**src/rtl/shftmult_seq.sv**
```systemverilog
// Sequential signed shift-add multiplier with start/ready handshake.
// Iterates once per cycle over the magnitude of the multiplier, then applies
// the sign and reports the low product word plus a signed-overflow flag.
module shftmult_seq #(
    parameter int unsigned WIDTH = 32
) (
    input  logic             clk,
    input  logic             rst,
    input  logic             ctrl,
    input  logic [WIDTH-1:0] A,
    input  logic [WIDTH-1:0] B,
    output logic [WIDTH-1:0] result,
    output logic             exception,
    output logic             ready,
    output logic             busy
);

    localparam int unsigned CW = $clog2(WIDTH);
    localparam int unsigned PW = 2 * WIDTH;

    typedef enum logic [1:0] {
        IDLE = 2'd0,
        RUN  = 2'd1,
        DONE = 2'd2
    } state_t;

    state_t           state, state_next;
    logic [CW-1:0]    ct, ct_next;
    logic [PW-1:0]    acc, acc_next;
    logic [PW-1:0]    mcand, mcand_next;
    logic [WIDTH-1:0] mplier, mplier_next;
    logic             neg, neg_next;
    logic [WIDTH-1:0] result_next;
    logic             exception_next;
    logic             ready_next;
    logic             busy_next;

    logic [WIDTH-1:0] a_mag_c;
    logic [WIDTH-1:0] b_mag_c;
    logic [PW-1:0]    acc_sum_c;
    logic [PW-1:0]    prod_c;
    logic [WIDTH:0]   prod_top_c;

    // Operand magnitudes; the most negative value maps onto itself as unsigned.
    assign a_mag_c = A[WIDTH-1] ? (~A + WIDTH'(1)) : A;
    assign b_mag_c = B[WIDTH-1] ? (~B + WIDTH'(1)) : B;

    // Accumulator after the current iteration and the signed final product.
    assign acc_sum_c  = mplier[0] ? (acc + mcand) : acc;
    assign prod_c     = neg ? (~acc_sum_c + PW'(1)) : acc_sum_c;
    assign prod_top_c = prod_c[PW-1:WIDTH-1];

    // State register and datapath registers.
    always_ff @(posedge clk or negedge rst) begin
        if (!rst) begin
            state     <= IDLE;
            ct        <= '0;
            acc       <= '0;
            mcand     <= '0;
            mplier    <= '0;
            neg       <= 1'b0;
            result    <= '0;
            exception <= 1'b0;
            ready     <= 1'b0;
            busy      <= 1'b0;
        end else begin
            state     <= state_next;
            ct        <= ct_next;
            acc       <= acc_next;
            mcand     <= mcand_next;
            mplier    <= mplier_next;
            neg       <= neg_next;
            result    <= result_next;
            exception <= exception_next;
            ready     <= ready_next;
            busy      <= busy_next;
        end
    end

    // Next-state, iteration step and registered-output next values.
    always_comb begin
        state_next     = state;
        ct_next        = ct;
        acc_next       = acc;
        mcand_next     = mcand;
        mplier_next    = mplier;
        neg_next       = neg;
        result_next    = result;
        exception_next = exception;
        ready_next     = 1'b0;
        busy_next      = 1'b0;

        case (state)
            IDLE, DONE: begin
                if (ctrl) begin
                    state_next  = RUN;
                    ct_next     = '0;
                    acc_next    = '0;
                    mcand_next  = PW'(a_mag_c);
                    mplier_next = b_mag_c;
                    neg_next    = A[WIDTH-1] ^ B[WIDTH-1];
                    busy_next   = 1'b1;
                end else begin
                    state_next = IDLE;
                end
            end
            RUN: begin
                acc_next    = acc_sum_c;
                mcand_next  = mcand << 1;
                mplier_next = mplier >> 1;
                ct_next     = ct + CW'(1);
                if (ct == CW'(WIDTH - 1)) begin
                    state_next     = DONE;
                    result_next    = prod_c[WIDTH-1:0];
                    exception_next = ~((&prod_top_c) | ~(|prod_top_c));
                    ready_next     = 1'b1;
                end else begin
                    busy_next = 1'b1;
                end
            end
            default: begin
                state_next = IDLE;
            end
        endcase
    end

endmodule

```
**config.mk**
```make
export PLATFORM = ihp-sg13g2
export DESIGN_NAME = shftmult_seq
export DESIGN_NICKNAME = d
export VERILOG_FILES = /design/src/rtl/shftmult_seq.sv
export SDC_FILE = /design/constraint.sdc
export NUM_CORES = 1
export LEC_CHECK = 0
export BUFFER_PORTS_ARGS = -buffer_cell sg13g2_buf_4
export CAP_MARGIN = 20
export CORE_UTILIZATION = 51
export DETAILED_ROUTE_END_ITERATION = 7
export PLACE_DENSITY = 0.75
export RECOVER_POWER = 100
export SYNTH_ARGS = -nofsm -noshare
export SYNTH_HDL_FRONTEND = slang
export SYNTH_SLANG_ARGS = --single-unit
```
**constraint.sdc**
```tcl
create_clock -name clk -period 4.25 [get_ports clk]
set_clock_uncertainty 0.05 [all_clocks]
set_input_delay 0.425 -clock clk [delete_from_list [all_inputs] [get_ports clk]]
set_output_delay 0.425 -clock clk [all_outputs]
set_load 0.1 [all_outputs]
```
# --- After elaboration in Yosys (flattened, before gate mapping) ---
# Cells that the tools add are included.
word_totals:
  out_inout_bits: 35
  elab_cells: 55
  regBits: 203
  input_bits: 67
op_classes:
  n_addsub: 5
  n_mux: 20
  eq_ne: 5
  n_reduce_logical: 8
  bitwise_logic: 7
op_table:
  columns: ["op", "count"]
  rows:
  - ["$mux 64", 4]
  - ["$pmux 64 s2", 2]
  - ["$mux 32", 3]
  - ["$add 32x1->32 const B", 2]
  - ["$add 64x1->64 const B", 1]
  - ["$add 64x64->64", 1]
  - ["$not 32->32", 2]
  - ["$not 64->64", 1]
  - ["$pmux 32 s2", 1]
  - ["$reduce_and 33->1", 1]
  - ["$reduce_or 33->1", 1]
  - ["$pmux 5 s2", 1]
  - ["$reduce_and 2->1", 3]
  - ["$add 5x1->5 const B", 1]
  - ["$eq 5x5->1 const B", 1]
  - ["$mux 1", 5]
  - ["$mux 5", 1]
  - ["$ne 2x2->1 const B", 2]
  - ["$pmux 2 s2", 1]
  - ["$eq 2x1->1 const B", 1]
  - ["$eq 2x2->1 const B", 1]
  - ["$logic_not 2->1", 1]
  - ["$mux 2", 1]
  - ["$not 1->1", 2]
  - ["other kinds (5)", 5]

# --- Depth between registers and ports, before layout ---
# Gate-level depths: netlist (run 1).
depth:
  word_depth: 9
  mapped_depth: 27
  mapped_depth_nobuf: 18

# --- Worst setup path before layout (run 1) ---
# No wires, ideal clock.
synth_path:
  path_kind: "register to register"
  from: "reg acc[0]"
  to: "reg exception"
  setup_ps: 127
  arrival_time_ps: 3141
  n_path_buf: 8
  required_ps: 4073
  path_stages_with_launch: 27
  slack_ps: 932
  period_less_slack_ps: 3318
  cell_sequence: "dfrbpq_1 > buf_16 > nand3_1 > buf_4 > and2_1 > a221oi_1 > buf_2 > o21ai_1 > buf_2 > a221oi_1 > buf_4 > a21oi_1 > buf_4 > and4_1 > nor4_1 > xnor2_1 > and4_1 > and4_1 > buf_1 > nand4_1 > buf_4 > nor3_2 > nand3_1 > o21ai_1 > mux2_2 > o21ai_1 > a22oi_1"
synth_between:
  elab_chain_len: 9
  elab_cells_between_ends: 10
  classes_between: "2 x add/sub; 2 x mux; 4 x bitwise; 2 x reduce/logical"
synth_rtl:
  columns: ["item", "line_no", "rtl"]
  rows:
  - ["from (decl)", "29", "logic [PW-1:0] acc, acc_next;"]
  - ["from (signal assigned)", "69", "acc <= acc_next;"]
  - ["$add 64x64->64", "49", "assign acc_sum_c = mplier[0] ? (acc + mcand) : acc;"]
  - ["$mux 64 *", "49", null]
  - ["$not 64->64", "50", "assign prod_c = neg ? (~acc_sum_c + PW'(1)) : acc_sum_c;"]
  - ["$add 64x1->64", "50", null]
  - ["$mux 64 *", "50", null]
  - ["$reduce_or 33->1", "115", "exception_next = ~((&prod_top_c) | ~(|prod_top_c));"]
  - ["$not 1->1", "115", null]
  - ["$or 1x1->1 *", "115", null]
  - ["$not 1->1 *", "115", null]
  - ["to (signal assigned)", "74", "exception <= exception_next;"]
  - ["to (decl)", "13", "output logic exception,"]
# Mark *: on every way between the ends. The rest lies on a longest branch, timed or not.
# A chain may end at the register's enable or synchronous reset.

# --- Worst setup path in the final report (run 1) ---
layout_path:
  from: "reg mcand[3]"
  to: "reg exception"
layout_between:
  elab_chain_len: 9
  elab_cells_between_ends: 10
  classes_between: "2 x add/sub; 2 x mux; 4 x bitwise; 2 x reduce/logical"
layout_rtl:
  columns: ["item", "line_no", "rtl"]
  rows:
  - ["from (decl)", "30", "logic [PW-1:0] mcand, mcand_next;"]
  - ["from (signal assigned)", "70", "mcand <= mcand_next;"]
  - ["$add 64x64->64 *", "49", null]
  - ["$mux 64 *", "49", null]
  - ["$not 64->64", "50", null]
  - ["$add 64x1->64", "50", null]
  - ["$mux 64 *", "50", null]
  - ["$reduce_or 33->1", "115", null]
  - ["$not 1->1", "115", null]
  - ["$or 1x1->1 *", "115", null]
  - ["$not 1->1 *", "115", null]
# Marked as above.

==> results.json, run 1 <==
{
  "htreeDepth": 2,
  "antennaDiodeCount": 0,
  "cts_tree": "built",
  "path_clk_slew_ns": 0.03,
  "slowest_delay_ns": 0.23,
  "worstSkewPairLatency_ns": 0.32,
  "die_x_um": 300,
  "critPathLaunch": "mcand[3]",
  "drt_iter0_drc": 1631,
  "p_int_uw": 7530,
  "place_hpwl_um": 63700,
  "drv_fanout": 0,
  "drv_slew": 0,
  "p_sw_uw": 6020,
  "fin_util": 0.543,
  "outcome": "finished clean",
  "cts.sinks": 203,
  "drtPass1Iterations": 5,
  "io_pins": 102,
  "seq_area_frac_synth": 0.279,
  "crit_slowest_cell": "dfrbpq_1",
  "layout_min_cycle_time_ns": 4.03,
  "setup_violations": 0,
  "postCtsHoldBufs": 0,
  "p_seq_frac": 0.314,
  "area_growth_syn_to_layout_pct": 4.75,
  "grt_max_degree": 9,
  "die_area_sq_um": 89700,
  "via_count": 20500,
  "antenna_found_initial": 0,
  "drc": 0,
  "syn_inst": 2821,
  "cts-root-buf": "buf_8",
  "fp.dieH_um": 300,
  "syn_nets": 2888,
  "cap_violations": 0,
  "taps": 0,
  "worst_pin_slew_ns": 0.478,
  "synth_top_area_frac": 0.279,
  "core_sq_um": 68900,
  "p_leak_uw": 2.14,
  "ys_types": 36,
  "p_per_area_nw_per_um2": 363,
  "holdCritPathClass": "reg -> reg",
  "ant_nets": 0,
  "gp_congestion": 0.544,
  "finish.instance_area_sq_um": 37400,
  "syn_avg_cell_area_sq_um": 12.6,
  "yosysWarningCount": 1,
  "grt_pass1_vias": 19400,
  "path_class": "reg -> reg",
  "fmax_mhz": 248,
  "routed_wl_um": 80000,
  "routed_via_density": 7.07,
  "synth_top_area_cell": "dfrbpq_1",
  "hold_violations": 0,
  "synth.ff_latch_count": 203,
  "r2r_slack_ns": 0.22,
  "cp.arrival_ns": 4.17,
  "hp-start": "result[26]",
  "r2r_start": "mcand[3]",
  "fin_nets": 2963,
  "start_kind": "flip-flop",
  "crit_buf_inv": 7,
  "placed_area_sq_um": 36100,
  "cp-end-kind": "flip-flop",
  "cp.required_ns": 4.39,
  "numCtsBuffers": 31,
  "io_buffers": 101,
  "slew_headroom": 0.809,
  "p_comb_frac": 0.563,
  "clock_path_buffers": 3,
  "cpMostUsedCell": "buf_1",
  "initial_utilization": 0.518,
  "gr-total-overflow": 0,
  "synth_area_leaders": "dfrbpq_1 (28%), o21ai_1 (8.3%), buf_1 (5.3%)",
  "p_clk_frac": 0.124,
  "grt_usage": 0.114,
  "fin_crit_sh": 0.948,
  "grt_pass1_wl_um": 126000,
  "ys_top_cells_by_count": "o21ai_1 (325), buf_1 (263), nand2_1 (259), dfrbpq_1 (203), nor2_1 (199)",
  "path_delay_family": "simple AND/OR/NAND/NOR gates",
  "wl_per_cell_um": 27.6,
  "yosysMostFrequentCell": "o21ai_1",
  "synth-main-ff-cell": "dfrbpq_1",
  "drive_above_1_share": 0.0490,
  "syn_area_sq_um": 35700,
  "swShare": 0.444,
  "ir_drop_mv": 8.00,
  "num_rows": 69,
  "critPathMaxFanout": 8
}
==> layout make-up <==
type                       instances  area (sq um)
clock buffer                      34          1430
inverter                         133           724
sequential                       203          9940
fill                            3985         31500
multi-input combinational       2128         21900
timing repair buffer             399          3390
==> power by group through the flow <==
stage,logic [uW],clock network [uW],registers (uW)
finish,7620,1680,4250
global route,8340,1760,4330
CTS,7490,1690,4250
detailed placement,7440,0,4260
global placement,7230,0,4240
floorplan,6000,0,4100
==> placed cells by master (no fill, tap or decap), drive strengths merged, types with 52 or more instances in the layout <==
cell type and n:
nor4 60, a21o 102, and2 68, or2 52
dfrbpq 203, nand3 86, nor3 114, a21oi 152
nor2 200, o21ai 325, xor2 93, inv 133
xnor2 120, buf 433, nand2 260, a22oi 135
==> state kept, by name, summed over array words and instances, names as in the netlist <==
register   cells
acc           64
mcand         64
mplier        32
result        32
ct             5
state          2
busy           1
exception      1
neg            1
ready          1
==> metrics by stage <==
step / setup TNS [ns] / worst slack (ns) / hold slack (ns) / std cells / power, uW
after floorplan: 0 / 0.932 / 0.219 / 2821 / 10100
after global placement: 0 / 0.165 / 0.227 / 2852 / 11500
after detailed placement: -0.00663 / -0.00663 / 0.232 / 2852 / 11700
after CTS: 0 / 0.0000226 / 0.240 / 2886 / 13400
after global routing: -0.0166 / -0.0166 / 0.251 / 2897 / 14400
final: 0 / 0.222 / 0.231 / 2897 / 13600
==> final timing paths <==
| kind | end | depth (start not counted) |
|---|---|---|
| max | exception | 25 |
| min | result[26] | 2 |
| max reg2reg | exception | 25 |
| min reg2reg | result[26] | 2 |
| max in group asynchronous | acc[62] | 5 |
| min in group asynchronous | mplier[26] | 2 |
==> tightest hold or removal path, delay by kind of cell (launching register included) <==
family / cells / cell delay (ns)
AOI/OAI and AO/OA: 1 / 0.04
DFF: 1 / 0.18
and+or+nand+nor: 1 / 0.04
==> logic make-up after synthesis <==
group | Yosys count | synth area share
compound gates | 762 | 0.219
buf+inv | 490 | 0.109
flops | 203 | 0.279
simple gates | 1118 | 0.288
xor+xnor | 213 | 0.0867
mux | 35 | 0.0179
==> repair_timing <==
item,CTS,global route
pin swaps,0,13
endpoints found under the setup margin,1,1
setup buffers,0,11
gates cloned,0,0
resized for setup,1,12
==> metal layers <==
metal   share of wire  GRT usage  vias up  wire length, um
Metal5         0.0011          0        -               86
Metal4          0.069    0.00594       12             5500
Metal3           0.45      0.184      957            35900
Metal2           0.48      0.274     9462            38500
Metal1              -          -    10000                -
No activity file was read; power rests on OpenSTA's default activity.
==> run 2, diff against run 1 <==
--- a/config.mk
+++ b/config.mk
@@ -5,11 +5,12 @@
 export SDC_FILE = /design/constraint.sdc
 export NUM_CORES = 1
 export LEC_CHECK = 0
+export ABC_AREA = 1
 export BUFFER_PORTS_ARGS = -buffer_cell sg13g2_buf_4
 export CAP_MARGIN = 20
 export CORE_UTILIZATION = 51
 export DETAILED_ROUTE_END_ITERATION = 7
-export PLACE_DENSITY = 0.75
+export PLACE_DENSITY = 0.76
 export RECOVER_POWER = 100
 export SYNTH_ARGS = -nofsm -noshare
 export SYNTH_HDL_FRONTEND = slang
==> run 2 against run 1 <==
The run now ends with negative setup slack unresolved. Global-route usage fell by 1.1 points. Hold slack improved by 0.014 ns. Sequential cell count did not move. Worst setup slack got worse by 0.27 ns. Utilization rose by 5.1 points. Register-to-register slack got worse by 0.27 ns. Wire length fell by 32%. Synthesized area fell by 26%. Die area fell by 23%. Largest cell class unchanged. Highest routed layer is now Metal4.
==> results.json, run 2 <==
{
  "largestRegisters": "acc: 64 flops, mcand: 64 flops",
  "layout_min_cycle_time_ns": 4.30,
  "die_x_um": 262,
  "ys_top_cells_by_count": "nand2_1 (472), nor2_1 (284), inv_1 (224), o21ai_1 (217), dfrbpq_1 (203)",
  "routed_via_density": 5.94,
  "hold_violations": 0,
  "grt_pass1_wl_um": 87500,
  "numCtsBuffers": 31,
  "critPathMaxFanout": 5,
  "layout_common_cells": "nand2_1 (465), nor2_1 (283), buf_1 (278), inv_1 (225), o21ai_1 (217)",
  "slowest_delay_ns": 0.20,
  "power_uw": 10600,
  "p_comb_frac": 0.466,
  "path_clk_slew_ns": 0.03,
  "cpMostUsedCell": "nand2_1",
  "synth_top_area_frac": 0.377,
  "fillers": 2858,
  "grt_usage": 0.102,
  "reg2reg_depth": 46,
  "gp_congestion": 0.528,
  "ant_nets": 0,
  "synth_top_area_cell": "dfrbpq_1",
  "holdCritPathClass": "reg -> reg",
  "synth-main-ff-cell": "dfrbpq_1",
  "cp.arrival_ns": 4.44,
  "synth_comb_area_leader": "simple AND/OR/NAND/NOR gates",
  "layout_setup_ws_ns": -0.0480,
  "fin_nets": 2487,
  "initial_utilization": 0.521,
  "grt_max_degree": 9,
  "antennaDiodeCount": 0,
  "grt_pass1_vias": 14400,
  "violations": "negative setup slack",
  "cp.required_ns": 4.39,
  "r2r_slack_ns": -0.05,
  "num_rows": 59,
  "cts-root-buf": "buf_8",
  "endpoint": "exception",
  "drv_fanout": 0,
  "die_area_sq_um": 68900,
  "final_common_cell": "nand2_1",
  "synthMuxAreaShare": 0,
  "worstSkewPairLatency_ns": 0.30,
  "ir_drop_mv": 6.80,
  "start_kind": "flip-flop",
  "crit_slowest_cell": "dfrbpq_1",
  "cap_violations": 0,
  "setup_violations": 1,
  "yosysWarningCount": 1,
  "ff_latch_area_sq_um": 9950,
  "p_leak_uw": 1.43,
  "p_seq_frac": 0.380,
  "cts_tree": "built",
  "finish.instance_area_sq_um": 30100,
  "io_pins": 102,
  "p_per_area_nw_per_um2": 354,
  "placed_area_sq_um": 28800,
  "instances_no_fill": 2421,
  "cp-end-kind": "flip-flop",
  "r2r_end": "exception",
  "area_growth_syn_to_layout_pct": 14.0,
  "synth.ff_latch_count": 203,
  "hp-start": "acc[63]",
  "fp.dieH_um": 262,
  "swShare": 0.400,
  "synth_xor_area_frac": 0.0837,
  "synth_compound_area_frac": 0.152,
  "slew_headroom": 0.773,
  "gr-total-overflow": 0,
  "htreeDepth": 2,
  "routed_wl_um": 54200,
  "core_sq_um": 50600,
  "drc": 0,
  "syn_area_sq_um": 26400,
  "drtPass1Iterations": 4,
  "syn_avg_cell_area_sq_um": 12.3,
  "drv_slew": 0,
  "seq_area_frac_synth": 0.377,
  "io_buffers": 101,
  "fin_crit_sh": 1.01,
  "postCtsHoldBufs": 0,
  "rsz0062_at_grt": "yes",
  "ys_types": 31,
  "worst_pin_slew_ns": 0.569,
  "antenna_found_initial": 0,
  "outcome": "finished with violations",
  "p_sw_uw": 4260,
  "wl_per_cell_um": 22.4,
  "synth_area_leaders": "dfrbpq_1 (38%), nand2_1 (13%), nor2_1 (7.8%)",
  "r2r_start": "acc[0]",
  "multi_input_area_sq_um": 14500,
  "critPathLaunch": "acc[0]",
  "drt_iter0_drc": 709,
  "cts.sinks": 203,
  "synth_simple_gate_area_frac": 0.310,
  "drive_above_1_share": 0.0648,
  "place_hpwl_um": 43700,
  "yosysMostFrequentCell": "nand2_1",
  "p_int_uw": 6380,
  "clock_path_buffers": 3,
  "taps": 0,
  "syn_inst": 2138,
  "fmax_mhz": 233,
  "path_class": "reg -> reg",
  "dp.cells": 2384,
  "p_clk_frac": 0.154,
  "syn_nets": 2205,
  "via_count": 14400
}
==> run 2: per-stage QoR <==
stage,hold WS [ns],setup TNS [ns],util,setup WS [ns]
after global routing,0.258,-0.584,0.594,-0.528
after CTS,0.251,-0.0244,0.598,-0.0244
after detailed placement,0.242,-0.112,0.569,-0.112
final,0.246,-0.0480,0.594,-0.0480
after global placement,0.228,0,0.569,0.0290
after floorplan,0.218,0,-,0.252
==> run 2: worst min path at each step <==
| stage | cells past startpoint | to | slack [ns] |
|---|---|---|---|
| after floorplan | 2 | acc[63] | 0.22 |
| after global placement | 2 | acc[63] | 0.23 |
| after detailed placement | 2 | acc[63] | 0.24 |
| after CTS | 2 | ct[3] | 0.25 |
| after global routing | 3 | mcand[20] | 0.26 |
| final | 2 | acc[63] | 0.25 |
==> run 2: kinds of logic (layout without fill, tap and decap cells) <==
| logic type | Yosys count | after routing |
|---|---|---|
| compound gates | 426 | 426 |
| simple gates | 1034 | 1034 |
| flops | 203 | 203 |
| buf+inv | 323 | 606 |
| xor+xnor | 152 | 152 |
==> run 2: what timing repair did <==
| action | 4_1_cts | 5_1_grt |
|---|---|---|
| setup endpoints to repair | 1 | 3 |
| pin swaps | 3 | 4 |
| resized for setup | 5 | 9 |
| setup buffers | 1 | 2 |
==> run 2: area by class of cell <==
type                    count  area share
multi-input cells        1612       0.481
repair buffers            347       0.100
flip-flops and latches    203       0.331
inverters                 225      0.0407
clock buffers              34      0.0477
==> run 2: metal layers <==
| layer | track usage | vias to the layer above | wire length (um) |
|---|---|---|---|
| Metal2 | 0.245 | 6455 | 27700 |
| Metal1 | - | 7586 | - |
| Metal3 | 0.168 | 332 | 24300 |
| Metal5 | 0 | - | 0 |
| Metal4 | 0.00382 | 0 | 2210 |
==> run 2: critical path: cells and delay by family (launching register included) <==
| family | cells | cell delay (ns) |
|---|---|---|
| DFF | 1 | 0.20 |
| xor gates and xnor gates | 1 | 0.09 |
| and+or+nand+nor | 41 | 3.39 |
| buffers and inverters | 3 | 0.32 |
| AOI/OAI and AO/OA | 1 | 0.15 |
==> run 2: power by group through the flow <==
stage | sequential [uW] | combinational (uW) | clock (uW)
after floorplan | 4460 | 3100 | 0
after global placement | 4050 | 4870 | 0
after detailed placement | 4070 | 4970 | 0
after CTS | 4050 | 5020 | 1650
after global routing | 4110 | 5470 | 1720
final | 4040 | 4950 | 1640
==> run 3, diff against run 2 <==
==> constraint.sdc (replaced) <==
create_clock -name clk -period 4.31 [get_ports clk]
set_clock_uncertainty 0.05 [all_clocks]
set_input_delay 0.431 -clock clk [delete_from_list [all_inputs] [get_ports clk]]
set_output_delay 0.431 -clock clk [all_outputs]
set_load 0.1 [all_outputs]
==> run 3 against run 2 <==
The flow still finishes with violations (negative setup slack). Final area increased by 1.6%. Largest power group unchanged. Die area unchanged. Total power decreased by 1.2%. Sequential power decreased by 1%. Worst setup slack got worse by 0.35 ns. Non-clock buffer count increased by 62. Sequential cell count unchanged. Cell count increased by 2.6%. Hold slack got worse by 0.0043 ns.
==> results.json, run 3 (same netlist as run 2, synthesis figures left out) <==
{
  "ant_nets": 0,
  "routed_via_density": 6.04,
  "cp.required_ns": 4.44,
  "layout_min_cycle_time_ns": 4.71,
  "antenna_found_initial": 0,
  "place_hpwl_um": 42900,
  "slew_headroom": 0.754,
  "cp.arrival_ns": 4.84,
  "r2r_start": "acc[1]",
  "hold_violations": 0,
  "rsz0062_at_grt": "yes",
  "reg2reg_depth": 55,
  "tns_ns": -0.792,
  "p_sw_uw": 4220,
  "gr-total-overflow": 0,
  "via_count": 15000,
  "p_per_area_nw_per_um2": 344,
  "drv_slew": 0,
  "crit_slowest_cell": "dfrbpq_2",
  "drc": 0,
  "path_delay_family": "buffers and inverters",
  "r2r_end": "result[12]",
  "crit_buf_inv": 39,
  "die_area_sq_um": 68900,
  "cap_violations": 0,
  "layout_common_cells": "nand2_1 (463), buf_1 (333), nor2_1 (281), inv_1 (225), o21ai_1 (217)",
  "drtPass1Iterations": 5,
  "initial_utilization": 0.521,
  "holdCritPathClass": "reg -> reg",
  "largestRegisters": "acc: 64 flops, mcand: 64 flops",
  "r2r_slack_ns": -0.40,
  "start_kind": "flip-flop",
  "metal3_length_um": 24400,
  "numCtsBuffers": 31,
  "path_class": "reg -> reg",
  "core_sq_um": 50600,
  "htreeDepth": 2,
  "worst_pin_slew_ns": 0.618,
  "grt_pass1_wl_um": 91500,
  "fin_crit_sh": 1.09,
  "critPathLaunch": "acc[1]",
  "crit_cells": 55,
  "cts_tree": "built",
  "worstSkewPairLatency_ns": 0.31,
  "drv_fanout": 0,
  "taps": 0,
  "grt_max_degree": 9,
  "fillers": 2810,
  "cp-end-kind": "flip-flop",
  "wl_metal4_um": 3640,
  "grt_pass1_vias": 14900,
  "cpMostUsedCell": "buf_1",
  "clock_path_buffers": 3,
  "cts.sinks": 203,
  "slowest_delay_ns": 0.20,
  "cts-root-buf": "buf_8",
  "power_uw": 10500,
  "p_int_uw": 6290,
  "p_clk_frac": 0.154,
  "violations": "negative setup slack",
  "fin_nets": 2549,
  "fmax_mhz": 212,
  "ir_drop_mv": 7.04,
  "p_comb_frac": 0.467,
  "io_pins": 102,
  "outcome": "finished with violations",
  "layout_setup_ws_ns": -0.398,
  "area_growth_syn_to_layout_pct": 15.8,
  "drive_above_1_share": 0.0681,
  "num_rows": 59,
  "path_clk_slew_ns": 0.03,
  "die_x_um": 262,
  "routed_wl_um": 56500,
  "p_seq_frac": 0.379,
  "gp_congestion": 0.521,
  "antennaDiodeCount": 0,
  "wl_per_cell_um": 22.7,
  "critPathMaxFanout": 5,
  "final_common_cell": "nand2_1",
  "grt_usage": 0.108,
  "setup_violations": 2,
  "swShare": 0.402,
  "wl_metal2_um": 28400,
  "fp.dieH_um": 262,
  "io_buffers": 101,
  "hold_ws_ns": 0.241,
  "endpoint": "result[12]",
  "p_leak_uw": 1.41,
  "drt_iter0_drc": 862
}
run 3: changes by cell type in the layout (fill, tap and decap cells not counted), sizes merged:
cell and delta:
buf +61, dlygate4sd2 +1
run 3: metrics by stage:
stage | util | std cells | instance area (sq um) | setup slack, ns
after floorplan | - | 2138 | 26400 | 0.312
after global placement | 0.563 | 2341 | 28500 | 0.0513
after detailed placement | 0.563 | 2341 | 28500 | -0.139
after CTS | 0.610 | 2500 | 30900 | -0.0318
after global routing | 0.603 | 2483 | 30600 | -0.854
final | 0.603 | 2483 | 30600 | -0.398
run 3: worst min-delay path by stage:
stage / startpoint / endpoint / slack [ns] / cells after the start
after floorplan: acc[63] / acc[63] / 0.22 / 2
after global placement: acc[63] / acc[63] / 0.23 / 2
after detailed placement: ct[4] / ct[4] / 0.24 / 2
after CTS: ct[4] / ct[4] / 0.24 / 2
after global routing: A[24] / mcand[24] / 0.26 / 3
final: ct[4] / ct[4] / 0.24 / 2
run 3: routing by layer:
| metal | track usage | share of wire |
|---|---|---|
| Metal2 | 0.261 | 0.50 |
| Metal3 | 0.167 | 0.43 |
| Metal4 | 0.0136 | 0.064 |
| Metal5 | 0 | 0.00069 |
run 3: cell type report:
type                            instances  area (sq um)  area share
Multi-Input combinational cell       1612         14500       0.473
Sequential cell                       203          9960       0.326
Timing Repair Buffer                  409          3470       0.114
Clock buffer                           34          1430      0.0469
Inverter                              225          1220      0.0401
run 3: worst min-delay path, cell delays in order (launching register included):
cell      delay [ns]
dfrbpq_1        0.18
a21oi_1         0.04
nor3_1          0.04
run 3: repair_timing:
| item | CTS | global route |
|---|---|---|
| cloned | 0 | 0 |
| endpoints found under the setup margin | 1 | 8 |
| hold buffers | 0 | 0 |
| pin swaps | 10 | 26 |
| gates resized for setup | 9 | 28 |
| setup buffers | 125 | 23 |
run 3: power by group through the flow:
stage	clock network [uW]	logic (uW)	registers, uW
2_1_floorplan	0	3060	4390
3_3_place_gp	0	4740	3990
3_5_place_dp	0	4840	4010
4_1_cts	1640	4920	3990
5_1_grt	1700	5430	4050
6_report	1620	4910	3980
